[config.mk]
export PLATFORM = ihp-sg13g2
export DESIGN_NAME = instrument_packet_tx
export DESIGN_NICKNAME = d
export VERILOG_FILES = /design/src/rtl/instrument_packet_tx.sv
export SDC_FILE = /design/constraint.sdc
export NUM_CORES = 1
export LEC_CHECK = 0
export BUFFER_PORTS_ARGS = -buffer_cell sg13g2_buf_2
export CAP_MARGIN = 15
export CELL_PAD_IN_SITES_DETAIL_PLACEMENT = 1
export CELL_PAD_IN_SITES_GLOBAL_PLACEMENT = 2
export CORE_MARGIN = 20
export CORE_UTILIZATION = 37
export CTS_CLUSTER_DIAMETER = 40
export DETAILED_ROUTE_END_ITERATION = 10
export GPL_ROUTABILITY_DRIVEN = 0
export MAX_ROUTING_LAYER = Metal4
export PLACE_DENSITY_LB_ADDON = 0.1
export SYNTH_ARGS = -nofsm -noshare
export SYNTH_HDL_FRONTEND = slang
export SYNTH_SLANG_ARGS = --single-unit
[constraint.sdc]
create_clock -name clk -period 1.4 [get_ports clk]
set_clock_uncertainty 0.2 [all_clocks]
set_input_delay 0 -clock clk [delete_from_list [all_inputs] [get_ports clk]]
set_output_delay 0 -clock clk [all_outputs]
set_load 0.02 [all_outputs]
[src/rtl/instrument_packet_tx.sv]
// rtl/instrument_packet_tx.sv - instrument state packer and 8N1 UART transmitter, change-driven round-robin
// Optional periodic resend of all instrument states: define INST_TX_REFRESH_EN.
module instrument_packet_tx #(
  parameter int BAUD_DIV       = 434,
  parameter int REFRESH_CYCLES = 5000000
) (
  input  logic       clk,
  input  logic       rst_n,
  input  logic [4:0] bass,
  input  logic [4:0] drum,
  input  logic [4:0] guitar,
  output logic       TxD,
  output logic       busy,
  output logic       frame_done,
  output logic [2:0] sent_id
);

  typedef enum logic [1:0] {IDLE, START, DATA, STOP} state_t;

  localparam logic [15:0] BAUD_RELOAD = 16'(BAUD_DIV - 1);

  state_t      state, state_next;
  logic [15:0] baud_cnt;
  logic        baud_done;
  logic [2:0]  bit_cnt;
  logic [7:0]  shift;

  logic [4:0]  smp_bass, smp_drum, smp_guitar;
  logic [4:0]  last_bass, last_drum, last_guitar;
  logic [2:0]  pending, pending_next, diff;
  logic [3:0]  pend4;
  logic [1:0]  rr, pick;
  logic [2:0]  cand;
  logic        load;
  logic [4:0]  load_data;
  logic [2:0]  load_id;
  logic        refresh_wrap;

`ifdef INST_TX_REFRESH_EN
  localparam int RW = (REFRESH_CYCLES > 2) ? $clog2(REFRESH_CYCLES) : 1;
  logic [RW-1:0] refresh_cnt;

  assign refresh_wrap = (refresh_cnt == RW'(REFRESH_CYCLES - 1));

  always_ff @(posedge clk) begin
    if (!rst_n || refresh_wrap) begin
      refresh_cnt <= '0;
    end else begin
      refresh_cnt <= refresh_cnt + 1'b1;
    end
  end
`else
  assign refresh_wrap = 1'b0;
`endif

  assign baud_done = (baud_cnt == 16'd0);
  assign diff      = {smp_guitar != last_guitar, smp_drum != last_drum, smp_bass != last_bass};
  assign pend4     = {1'b0, pending};

  // Round-robin pick: scan rr, rr+1, rr+2 (mod 3); the nearest pending one wins.
  always_comb begin
    pick = rr;
    cand = 3'd0;
    for (int k = 2; k >= 0; k--) begin
      cand = {1'b0, rr} + 3'(k);
      if (cand >= 3'd3) begin
        cand = cand - 3'd3;
      end
      if (pend4[cand[1:0]]) begin
        pick = cand[1:0];
      end
    end
  end

  always_comb begin
    load_data = smp_guitar;
    load_id   = 3'b100;
    case (pick)
      2'd0: begin
        load_data = smp_bass;
        load_id   = 3'b001;
      end
      2'd1: begin
        load_data = smp_drum;
        load_id   = 3'b010;
      end
      default: ;
    endcase
  end

  always_comb begin
    state_next = state;
    load       = 1'b0;
    frame_done = 1'b0;
    TxD        = 1'b1;
    busy       = 1'b1;
    case (state)
      IDLE: begin
        busy = 1'b0;
        if (|pending) begin
          load       = 1'b1;
          state_next = START;
        end
      end
      START: begin
        TxD = 1'b0;
        if (baud_done) state_next = DATA;
      end
      DATA: begin
        TxD = shift[0];
        if (baud_done && bit_cnt == 3'd7) state_next = STOP;
      end
      STOP: begin
        if (baud_done) begin
          frame_done = 1'b1;
          state_next = IDLE;
        end
      end
      default: state_next = IDLE;
    endcase
  end

  // A refresh wins over the clear of the instrument being loaded in the same cycle.
  always_comb begin
    pending_next = pending | diff;
    if (load) pending_next[pick] = 1'b0;
    if (refresh_wrap) pending_next = 3'b111;
  end

  always_ff @(posedge clk) begin
    if (!rst_n) begin
      state       <= IDLE;
      baud_cnt    <= BAUD_RELOAD;
      bit_cnt     <= 3'd0;
      shift       <= 8'd0;
      smp_bass    <= 5'd0;
      smp_drum    <= 5'd0;
      smp_guitar  <= 5'd0;
      last_bass   <= 5'd0;
      last_drum   <= 5'd0;
      last_guitar <= 5'd0;
      pending     <= 3'b111;
      rr          <= 2'd0;
      sent_id     <= 3'd0;
    end else begin
      state      <= state_next;
      smp_bass   <= bass;
      smp_drum   <= drum;
      smp_guitar <= guitar;
      pending    <= pending_next;

      if (state == IDLE || baud_done) begin
        baud_cnt <= BAUD_RELOAD;
      end else begin
        baud_cnt <= baud_cnt - 16'd1;
      end

      if (load) begin
        shift   <= {load_data, load_id};
        sent_id <= load_id;
        rr      <= (pick == 2'd2) ? 2'd0 : pick + 2'd1;
        case (pick)
          2'd0:    last_bass   <= load_data;
          2'd1:    last_drum   <= load_data;
          default: last_guitar <= load_data;
        endcase
      end else if (state == DATA && baud_done) begin
        shift <= {1'b0, shift[7:1]};
      end

      if (state == IDLE) begin
        bit_cnt <= 3'd0;
      end else if (state == DATA && baud_done) begin
        bit_cnt <= bit_cnt + 3'd1;
      end
    end
  end

endmodule

==> results.yml, run 1 <==
placement:
  dp_hpwl_um: 7760
  placed_area_sq_um: 6630
  post-place-cells: 428
  place_ws_ps: -64.6
  io_buffers: 22
final_layout:
  drive_gt1_share_pct: 17.6
  diodes: 0
  syn2layout_area_growth_pct: 40.8
  stdcell_area_sq_um: 8050
  stdcell_count: 523
  register_area_sq_um: 3200
  layout.nets: 527
  fillCellCount: 1006
  final_cell_mix: "tiehi (65), dfrbpq_1 (58), buf_1 (45)"
  multiInputGateArea_sq_um: 2490
  mostFrequentLayoutCell: "tiehi"
synthesis:
  netlist_instances: 320
  yosysSeqAreaShare_pct: 55.7
  synth_cell_types: 29
  synth_comb_area_leader: "simple AND/OR/NAND/NOR gates"
  synth_compound_area_share_pct: 10.0
  synth-seq-cells: 65
  ys.flop_type: "dfrbpq_1"
  syn-cell-area_sq_um: 5710
  synth_xor_area_share_pct: 6.35
  syn_area_per_cell_sq_um: 17.9
  ys.warnings.count: 1
  synth_simple_gate_area_share_pct: 22.1
  synthMuxAreaShare_pct: 2.86
cts:
  clk_path_buf_depth: 2
  cts_max_level: 4
  clkTransAtPathRegs_ps: 30
  clk_latency_ps: 340
  clock-sinks: 65
  cts_tree: "done"
  cts_buffers: 17
  root_buffer: "buf_4"
global_routing:
  grt_max_degree: 17
  grt_first_pass_wirelength_um: 18000
  grt_use_total_pct: 8.34
  grt_pass1_vias: 2950
  grt_overflow: 0
  antenna_found_initial: 0
pwr:
  ir_drop_v: 0.00681
  finalPower_w: 0.00450
  power_density_nw_per_um2: 560
  leakage_nw: 436
timing:
  holdWs_ps: 75.6
  finalSetupViolations: 28
  fin_crit_ps: 1570
  slew_violations: 0
  tightest_slew_ps: 207
  min_period_over_period_pct: 112
  slew_headroom_pct: 91.8
  drv_fanout: 1
  rsz0062_at_grt: "yes"
  max_freq_ghz: 0.638
  fin_ws_ps: -168
  final_hold_viol_count: 0
detailed_routing:
  drt_iter0_drc: 128
  drt-total-wl_um: 11300
  vias: 2667
  dr_wl_metal3_um: 4870
  wire_per_inst_um: 21.6
  via_per_inst: 5.10
  wl_metal2_um: 6290
  drc: 0
  dr_wl_metal4_um: 131
  drtPass1Iterations: 4
  drt.antenna.violating_nets: 0
worst_setup_path:
  end_kind: "output pin"
  cp-start-kind: "flop"
  path_class: "flop to output pin"
  cp_max_fo: 2
  crit_arrival_ps: 1370
  crit_required_ps: 1200
  reg2regPathDepth: 9
floorplan:
  tap_cells: 0
  core_sq_um: 15000
  io_pins: 23
  dieArea_sq_um: 27000
  rows: 32
  die_x_um: 164
  initial_core_util_pct: 38.1
  die_h_um: 164
hold_path:
  hold_depth: 3
  hold_class: "input pin to flop"
run_status:
  status: "complete, but fails checks"
  violations: "max-fanout violations, negative setup slack"
flow_run:
  maxCapViolCount: 0
-- worst max-delay path: stages, from the launching register on --
cell      delay, ps
dfrbpq_2        190
nor4_2          160
buf_2           120
and4_1          150
nand2_2          60
or2_1           140
nor4_2           90
buf_2           130
-- power by group --
group	switching (W)	internal [W]	total, W
logic	0.000193	0.000219	0.000412
clock network	0.000566	0.000893	0.00146
registers	0.0000440	0.00259	0.00263
-- flip-flops by register name, indices dropped and copies added, names as in the netlist, 2 cells and up --
register	cells
smp_guitar	5
shift	8
last_guitar	5
state	2
rr	2
last_drum	5
smp_bass	5
last_bass	5
pending	3
smp_drum	5
baud_cnt	16
bit_cnt	3
-- path summary, 6_finish.rpt --
| kind | slack (ps) | to | start |
|---|---|---|---|
| worst min-delay path | 80 | baud_cnt[5]$_SDFF_PP1_ | rst_n |
| worst max-delay path | -170 | frame_done | baud_cnt[3]$_SDFF_PP0_ |
| worst max register to register | -90 | shift[0]$_SDFFE_PN0P_ | baud_cnt[3]$_SDFF_PP0_ |
| worst min register to register | 90 | sent_id[2]$_SDFFE_PN0P_ | sent_id[2]$_SDFFE_PN0P_ |
-- synth_stat cells, drive strengths merged (2+ instances only) --
cell	n	share of area (%)
xnor2	17	4.3
and4	2	0.51
nand3	8	1.3
nor2	19	2.4
nand2b	20	3.2
a21oi	26	4.1
xor2	8	2.0
dfrbpq	65	56
a221oi	6	1.5
mux2	9	2.9
or3	2	0.44
nor3	12	2.2
nor2b	2	0.32
nor4	5	1.1
o21ai	25	4.0
nand2	21	2.7
and2	31	4.9
inv	8	0.76
or2	9	1.5
nand4	7	1.3
buf	14	2.1
-- final cells by class --
type,instances,share of cell area [%]
Sequential cell,65,39.7
Clock inverter,15,1.01
Inverter,8,0.541
Clock buffer,17,4.87
Multi-Input combinational cell,232,30.9
Timing Repair Buffer,121,17.1
Tie cell,65,5.86
-- metrics by stage --
stage	util (%)	setup TNS, ps
3_5_place_dp	44.2	-929
3_3_place_gp	44.2	-233
4_1_cts	52.2	-1260
6_report	53.7	-1170
5_1_grt	53.7	-3660
2_1_floorplan	-	-715
-- logic make-up after synthesis --
kind of cell | count (synthesis)
and+or+nand+nor | 139
AOI/OAI and AO/OA | 59
DFF | 65
xor gates and xnor gates | 25
muxes | 9
buffers and inverters | 22
other | 1
-- routing by layer --
metal | vias to the layer above | GRT usage [%] | share of wire (%)
Metal4 | 0 | 0 | 1.2
Metal5 | - | - | 0
Metal2 | 1173 | 15.5 | 56
Metal3 | 19 | 9.25 | 43
Metal1 | 1475 | - | -
-- timing repair --
action | CTS | global route
pin swaps | 9 | 22
setup buffers | 17 | 21
hold endpoints to repair | 48 | 0
resized for setup | 11 | 21
hold buffers | 35 | 0
endpoints found under the setup margin | 23 | 47
Note: power is estimated with default switching activity, not from simulation.
==> run 2, diff against run 1 <==
- SKIP_CTS_REPAIR_TIMING: not set -> 1
==> results.yml, run 2 (synthesized netlist as in run 1, its figures left out) <==
worst_setup_path:
  slowest_delay_ps: 190
  end_kind: "output pin"
  worstPathCellList: "nor4_2 > buf_2 > and4_1 > nand2_2 > or2_1 > nor4_2 > buf_2"
  cp_max_fo: 4
  crit_required_ps: 1200
  cp-start-kind: "flop"
  path_class: "flop to output pin"
  crit_arrival_ps: 1430
  timing.critical_path.slowest_stage_cell: "dfrbpq_2"
placement:
  dp_hpwl_um: 7760
  place_ws_ps: -64.6
  io_buffers: 22
timing:
  fin_ws_ps: -230
  setup-tns-final_ps: -653
  final_hold_viol_count: 0
  min_period_over_period_pct: 116
  max_freq_ghz: 0.613
  rsz0062_at_grt: "yes"
  tightest_slew_ps: 203
  slew_headroom_pct: 91.9
  slew_violations: 0
  fin_crit_ps: 1630
  finalSetupViolations: 15
  drv_fanout: 1
detailed_routing:
  drtPass1Iterations: 4
  wire_per_inst_um: 21.6
  drt_iter0_drc: 122
  via_per_inst: 5.06
  drc: 0
  vias: 2604
  drt.antenna.violating_nets: 0
  drt-total-wl_um: 11100
final_layout:
  mostFrequentLayoutCell: "tiehi"
  syn2layout_area_growth_pct: 39.5
  largest_register_ffs: 16
  layout.nets: 519
  final_cell_mix: "tiehi (65), dfrbpq_1 (58), buf_1 (41)"
  reg_top3: "baud_cnt (16), shift (8)"
  drive_gt1_share_pct: 17.3
  fillCellCount: 1009
  diodes: 0
  top_register: "baud_cnt"
cts:
  clkTransAtPathRegs_ps: 30
  clk_latency_ps: 340
  cts_tree: "done"
  cts_buffers: 17
  root_buffer: "buf_4"
  clk_path_buf_depth: 2
  cts_max_level: 4
  clock-sinks: 65
pwr:
  pwr-share-clk_pct: 32.4
  ir_drop_v: 0.00578
  internal_power_w: 0.00370
  p_seq_share_pct: 58.6
  p_sw_share_pct: 17.7
  leakage_nw: 439
  pwr-share-comb_pct: 9.0
  finalPower_w: 0.00449
  power_density_nw_per_um2: 564
  switching_power_w: 0.000796
floorplan:
  die_h_um: 164
  rows: 32
  io_pins: 23
  dieArea_sq_um: 27000
  initial_core_util_pct: 38.1
  core_sq_um: 15000
  tap_cells: 0
  die_x_um: 164
run_status:
  violations: "max-fanout violations, negative setup slack"
  status: "complete, but fails checks"
global_routing:
  grt_use_total_pct: 7.70
  antenna_found_initial: 0
  grt_overflow: 0
  grt_first_pass_wirelength_um: 16600
  grt_pass1_vias: 2752
  grt_max_degree: 17
flow_run:
  maxCapViolCount: 0
hold_path:
  hold_class: "input pin to flop"
==> run 2: cell count changes in the layout (fill, tap and decap cells not counted), sizes merged <==
cell,change
buf,-8
==> run 2: critical path: cells and delay by family, from the launching register on <==
kind,cells,cell delay [ps]
and+or+nand+nor,5,640
buffers and inverters,2,260
DFF,1,190
==> run 2: worst paths after layout <==
kind | endpoint | cells after the start | slack [ps] | from
worst max-delay path | frame_done | 7 | -230 | baud_cnt[0]$_SDFF_PP1_
worst min register to register | sent_id[2]$_SDFFE_PN0P_ | 2 | 90 | sent_id[2]$_SDFFE_PN0P_
worst min-delay path | baud_cnt[5]$_SDFF_PP1_ | 3 | 70 | rst_n
worst max register to register | shift[0]$_SDFFE_PN0P_ | 9 | -70 | baud_cnt[7]$_SDFF_PP1_
==> run 2: per-stage QoR <==
stage / utilization [%] / area [sq um] / hold slack [ps] / instances
detailed placement: 44.2 / 6630 / -43.6 / 428
global route: 53.2 / 7970 / 73.5 / 515
finish: 53.2 / 7970 / 73.4 / 515
floorplan: - / 6220 / -109 / 384
global placement: 44.2 / 6630 / -44.9 / 428
CTS: 47.4 / 7100 / -401 / 460
==> run 2: metal layers <==
metal	GRT usage [%]	up-vias	routed length, um
Metal5	-	-	0
Metal4	0	0	42
Metal3	9.16	10	4790
Metal2	13.5	1139	6290
Metal1	-	1455	-
==> run 2: area by class of cell <==
class | count | area (sq um) | area share, %
inverter | 8 | 43.5 | 0.546
tie | 65 | 472 | 5.92
clock buffer | 17 | 392 | 4.92
multi-input combinational | 232 | 2490 | 31.3
clock inverter | 15 | 81.6 | 1.02
timing repair buffer | 113 | 1290 | 16.2
sequential | 65 | 3200 | 40.1
==> run 2: power groups by stage <==
stage / clock network [W] / registers [W] / logic [W]
after floorplan: 0 / 0.00264 / 0.000214
after global placement: 0 / 0.00265 / 0.000318
after detailed placement: 0 / 0.00265 / 0.000323
after CTS: 0.00149 / 0.00263 / 0.000324
after global routing: 0.00157 / 0.00264 / 0.000445
final: 0.00146 / 0.00263 / 0.000405
==> run 3, diff against run 2 <==
- ABC_AREA: not set -> 1
- CORE_UTILIZATION: 37 -> 36
- HOLD_SLACK_MARGIN: not set -> 0.08
==> results.yml, run 3 <==
final_layout:
  final_cell_mix: "tiehi (65), dfrbpq_1 (62), buf_1 (58)"
  reg_top3: "baud_cnt (16), shift (8)"
  mostFrequentLayoutCell: "tiehi"
  register_area_sq_um: 3190
  fillCellCount: 1061
  drive_gt1_share_pct: 25.1
  multiInputGateArea_sq_um: 2430
  syn2layout_area_growth_pct: 49.1
  layout.nets: 618
  diodes: 0
  top_register: "baud_cnt"
  largest_register_ffs: 16
pwr:
  finalPower_w: 0.00673
  p_sw_share_pct: 28.8
  switching_power_w: 0.00194
  pwr-share-comb_pct: 33.0
  pwr-share-clk_pct: 22.0
  internal_power_w: 0.00479
  leakage_nw: 408
  power_density_nw_per_um2: 780
  ir_drop_v: 0.0124
  p_seq_share_pct: 45.0
cts:
  cts_tree: "done"
  root_buffer: "buf_4"
  cts_buffers: 17
  clock-sinks: 65
  clkTransAtPathRegs_ps: 30
  clk_latency_ps: 340
  clk_path_buf_depth: 2
  cts_max_level: 4
synthesis:
  synthTopCellsByArea: "dfrbpq_1 (55%), nand2_1 (9.0%), a21oi_1 (6.3%)"
  ys.warnings.count: 1
  yosysSeqAreaShare_pct: 55.0
  netlist_instances: 377
  synth_common_cells: "nand2_1 (72), dfrbpq_1 (65), inv_1 (57), a21oi_1 (40), nor2_1 (27)"
  yosysMostFrequentCell: "nand2_1"
  synth-seq-cells: 65
  synth_top_area_share_pct: 55.0
  ys.flop_type: "dfrbpq_1"
  syn_area_per_cell_sq_um: 15.4
  yosysTopAreaCell: "dfrbpq_1"
  syn-cell-area_sq_um: 5790
  synth_cell_types: 26
floorplan:
  rows: 32
  dieArea_sq_um: 27800
  die_h_um: 167
  die_x_um: 167
  io_pins: 23
  core_sq_um: 15300
  tap_cells: 0
  initial_core_util_pct: 37.9
placement:
  io_buffers: 22
  dp_hpwl_um: 8680
worst_setup_path:
  end_kind: "flop"
  cp_max_fo: 8
  path_class: "flop to flop"
  regToRegStartpoint: "baud_cnt[0]$_SDFF_PP1_"
  cp-start-kind: "flop"
  reg2regPathDepth: 14
  crit_required_ps: 1420
  rrSetupSlack_ps: -560
  worstPathCellList: "nor2_2 > nand4_1 > nor3_2 > nand3_1 > nor3_2 > nand3_1 > nor3_2 > buf_1 > nand3_1 > buf_8 > nand2_2 > nand2_2 > nand2_2 > nor2b_2"
  crit_arrival_ps: 1980
  reg2reg_to: "shift[2]$_SDFFE_PN0P_"
  slowest_delay_ps: 190
  timing.critical_path.slowest_stage_cell: "dfrbpq_2"
timing:
  setup-tns-final_ps: -18760
  slew_violations: 0
  max_freq_ghz: 0.511
  min_period_over_period_pct: 140
  rsz0062_at_grt: "yes"
  fin_ws_ps: -558
  slew_headroom_pct: 91.3
  tightest_slew_ps: 218
  drv_fanout: 1
  final_hold_viol_count: 0
  fin_crit_ps: 1960
  finalSetupViolations: 51
  holdWs_ps: 81.5
detailed_routing:
  drt.antenna.violating_nets: 0
  wl_metal2_um: 7980
  drt-total-wl_um: 12800
  drt_iter0_drc: 81
  wire_per_inst_um: 20.8
  drtPass1Iterations: 4
  via_per_inst: 4.82
  dr_wl_metal4_um: 68
  vias: 2959
  drc: 0
  dr_wl_metal3_um: 4710
global_routing:
  grt_pass1_vias: 2973
  grt_first_pass_wirelength_um: 18300
  antenna_found_initial: 0
  grt_overflow: 0
  grt_max_degree: 17
  grt_use_total_pct: 7.97
run_status:
  violations: "max-fanout violations, negative setup slack"
  status: "complete, but fails checks"
hold_path:
  hold_start: "bit_cnt[2]$_SDFFE_PP0P_"
  hold_class: "flop to flop"
  hold_depth: 2
  hold_end: "bit_cnt[2]$_SDFFE_PP0P_"
flow_run:
  maxCapViolCount: 0
[run 3: cell count changes after synthesis, moves of 8 or more]
cell,previous run,this run
nor2_1,19,27
inv_1,8,57
xnor2_1,17,5
a21oi_1,26,40
and2_1,31,1
nand2_1,21,72
mux2_1,9,0
or2_1,8,0
nand2b_1,20,5
nand3_1,8,23
[run 3: cell type report]
| type | instances | share of cell area, % |
|---|---|---|
| sequential | 65 | 37.0 |
| clock inverter | 15 | 0.946 |
| timing repair buffer | 151 | 19.8 |
| inverter | 57 | 4.12 |
| multi-input combinational | 244 | 28.2 |
| tie | 65 | 5.47 |
| clock buffer | 17 | 4.54 |
[run 3: worst max path at each step]
stage,start,to,slack [ps],cells past startpoint
after floorplan,baud_cnt[0]$_SDFF_PP1_,shift[2]$_SDFFE_PN0P_,-500,11
final,baud_cnt[0]$_SDFF_PP1_,shift[2]$_SDFFE_PN0P_,-560,14
after global routing,baud_cnt[0]$_SDFF_PP1_,frame_done,-760,12
after detailed placement,baud_cnt[0]$_SDFF_PP1_,shift[4]$_SDFFE_PN0P_,-390,13
after global placement,baud_cnt[0]$_SDFF_PP1_,shift[5]$_SDFFE_PN0P_,-330,13
after CTS,baud_cnt[0]$_SDFF_PP1_,frame_done,-570,12
[run 3: power groups by stage]
| stage | combinational (W) | clock [W] | sequential, W |
|---|---|---|---|
| 6_report | 0.00222 | 0.00148 | 0.00303 |
| 5_1_grt | 0.00243 | 0.00159 | 0.00305 |
| 4_1_cts | 0.00163 | 0.00150 | 0.00303 |
| 3_5_place_dp | 0.00162 | 0 | 0.00305 |
| 3_3_place_gp | 0.00155 | 0 | 0.00304 |
| 2_1_floorplan | 0.000973 | 0 | 0.00304 |
[run 3: stage by stage]
| step | util (%) | std cells | setup WS [ps] | instance area, sq um |
|---|---|---|---|---|
| 2_1_floorplan | - | 441 | -496 | 6360 |
| 3_3_place_gp | 46.1 | 523 | -328 | 7040 |
| 3_5_place_dp | 46.1 | 523 | -391 | 7040 |
| 4_1_cts | 49.2 | 555 | -565 | 7520 |
| 5_1_grt | 56.5 | 614 | -756 | 8630 |
| 6_report | 56.5 | 614 | -558 | 8630 |
[run 3: logic make-up after synthesis]
| group | after synthesis | synth area share (%) |
|---|---|---|
| xor gates and xnor gates | 13 | 3.26 |
| DFF | 65 | 55.0 |
| other | 1 | 0.125 |
| and+or+nand+nor | 165 | 24.1 |
| buffers and inverters | 67 | 6.83 |
| AOI/OAI and AO/OA | 66 | 10.6 |
[run 3: critical path, delay by kind of cell (launching register included)]
family	cells	cell delay, ps
simple gates	12	1220
buf+inv	2	240
flops	1	190
[run 3: metal layers]
| metal | GRT usage (%) | vias to the layer above | part of all wire, % |
|---|---|---|---|
| Metal5 | - | - | 0 |
| Metal2 | 15.4 | 1288 | 63 |
| Metal1 | - | 1654 | - |
| Metal3 | 8.38 | 17 | 37 |
| Metal4 | 0 | 0 | 0.53 |
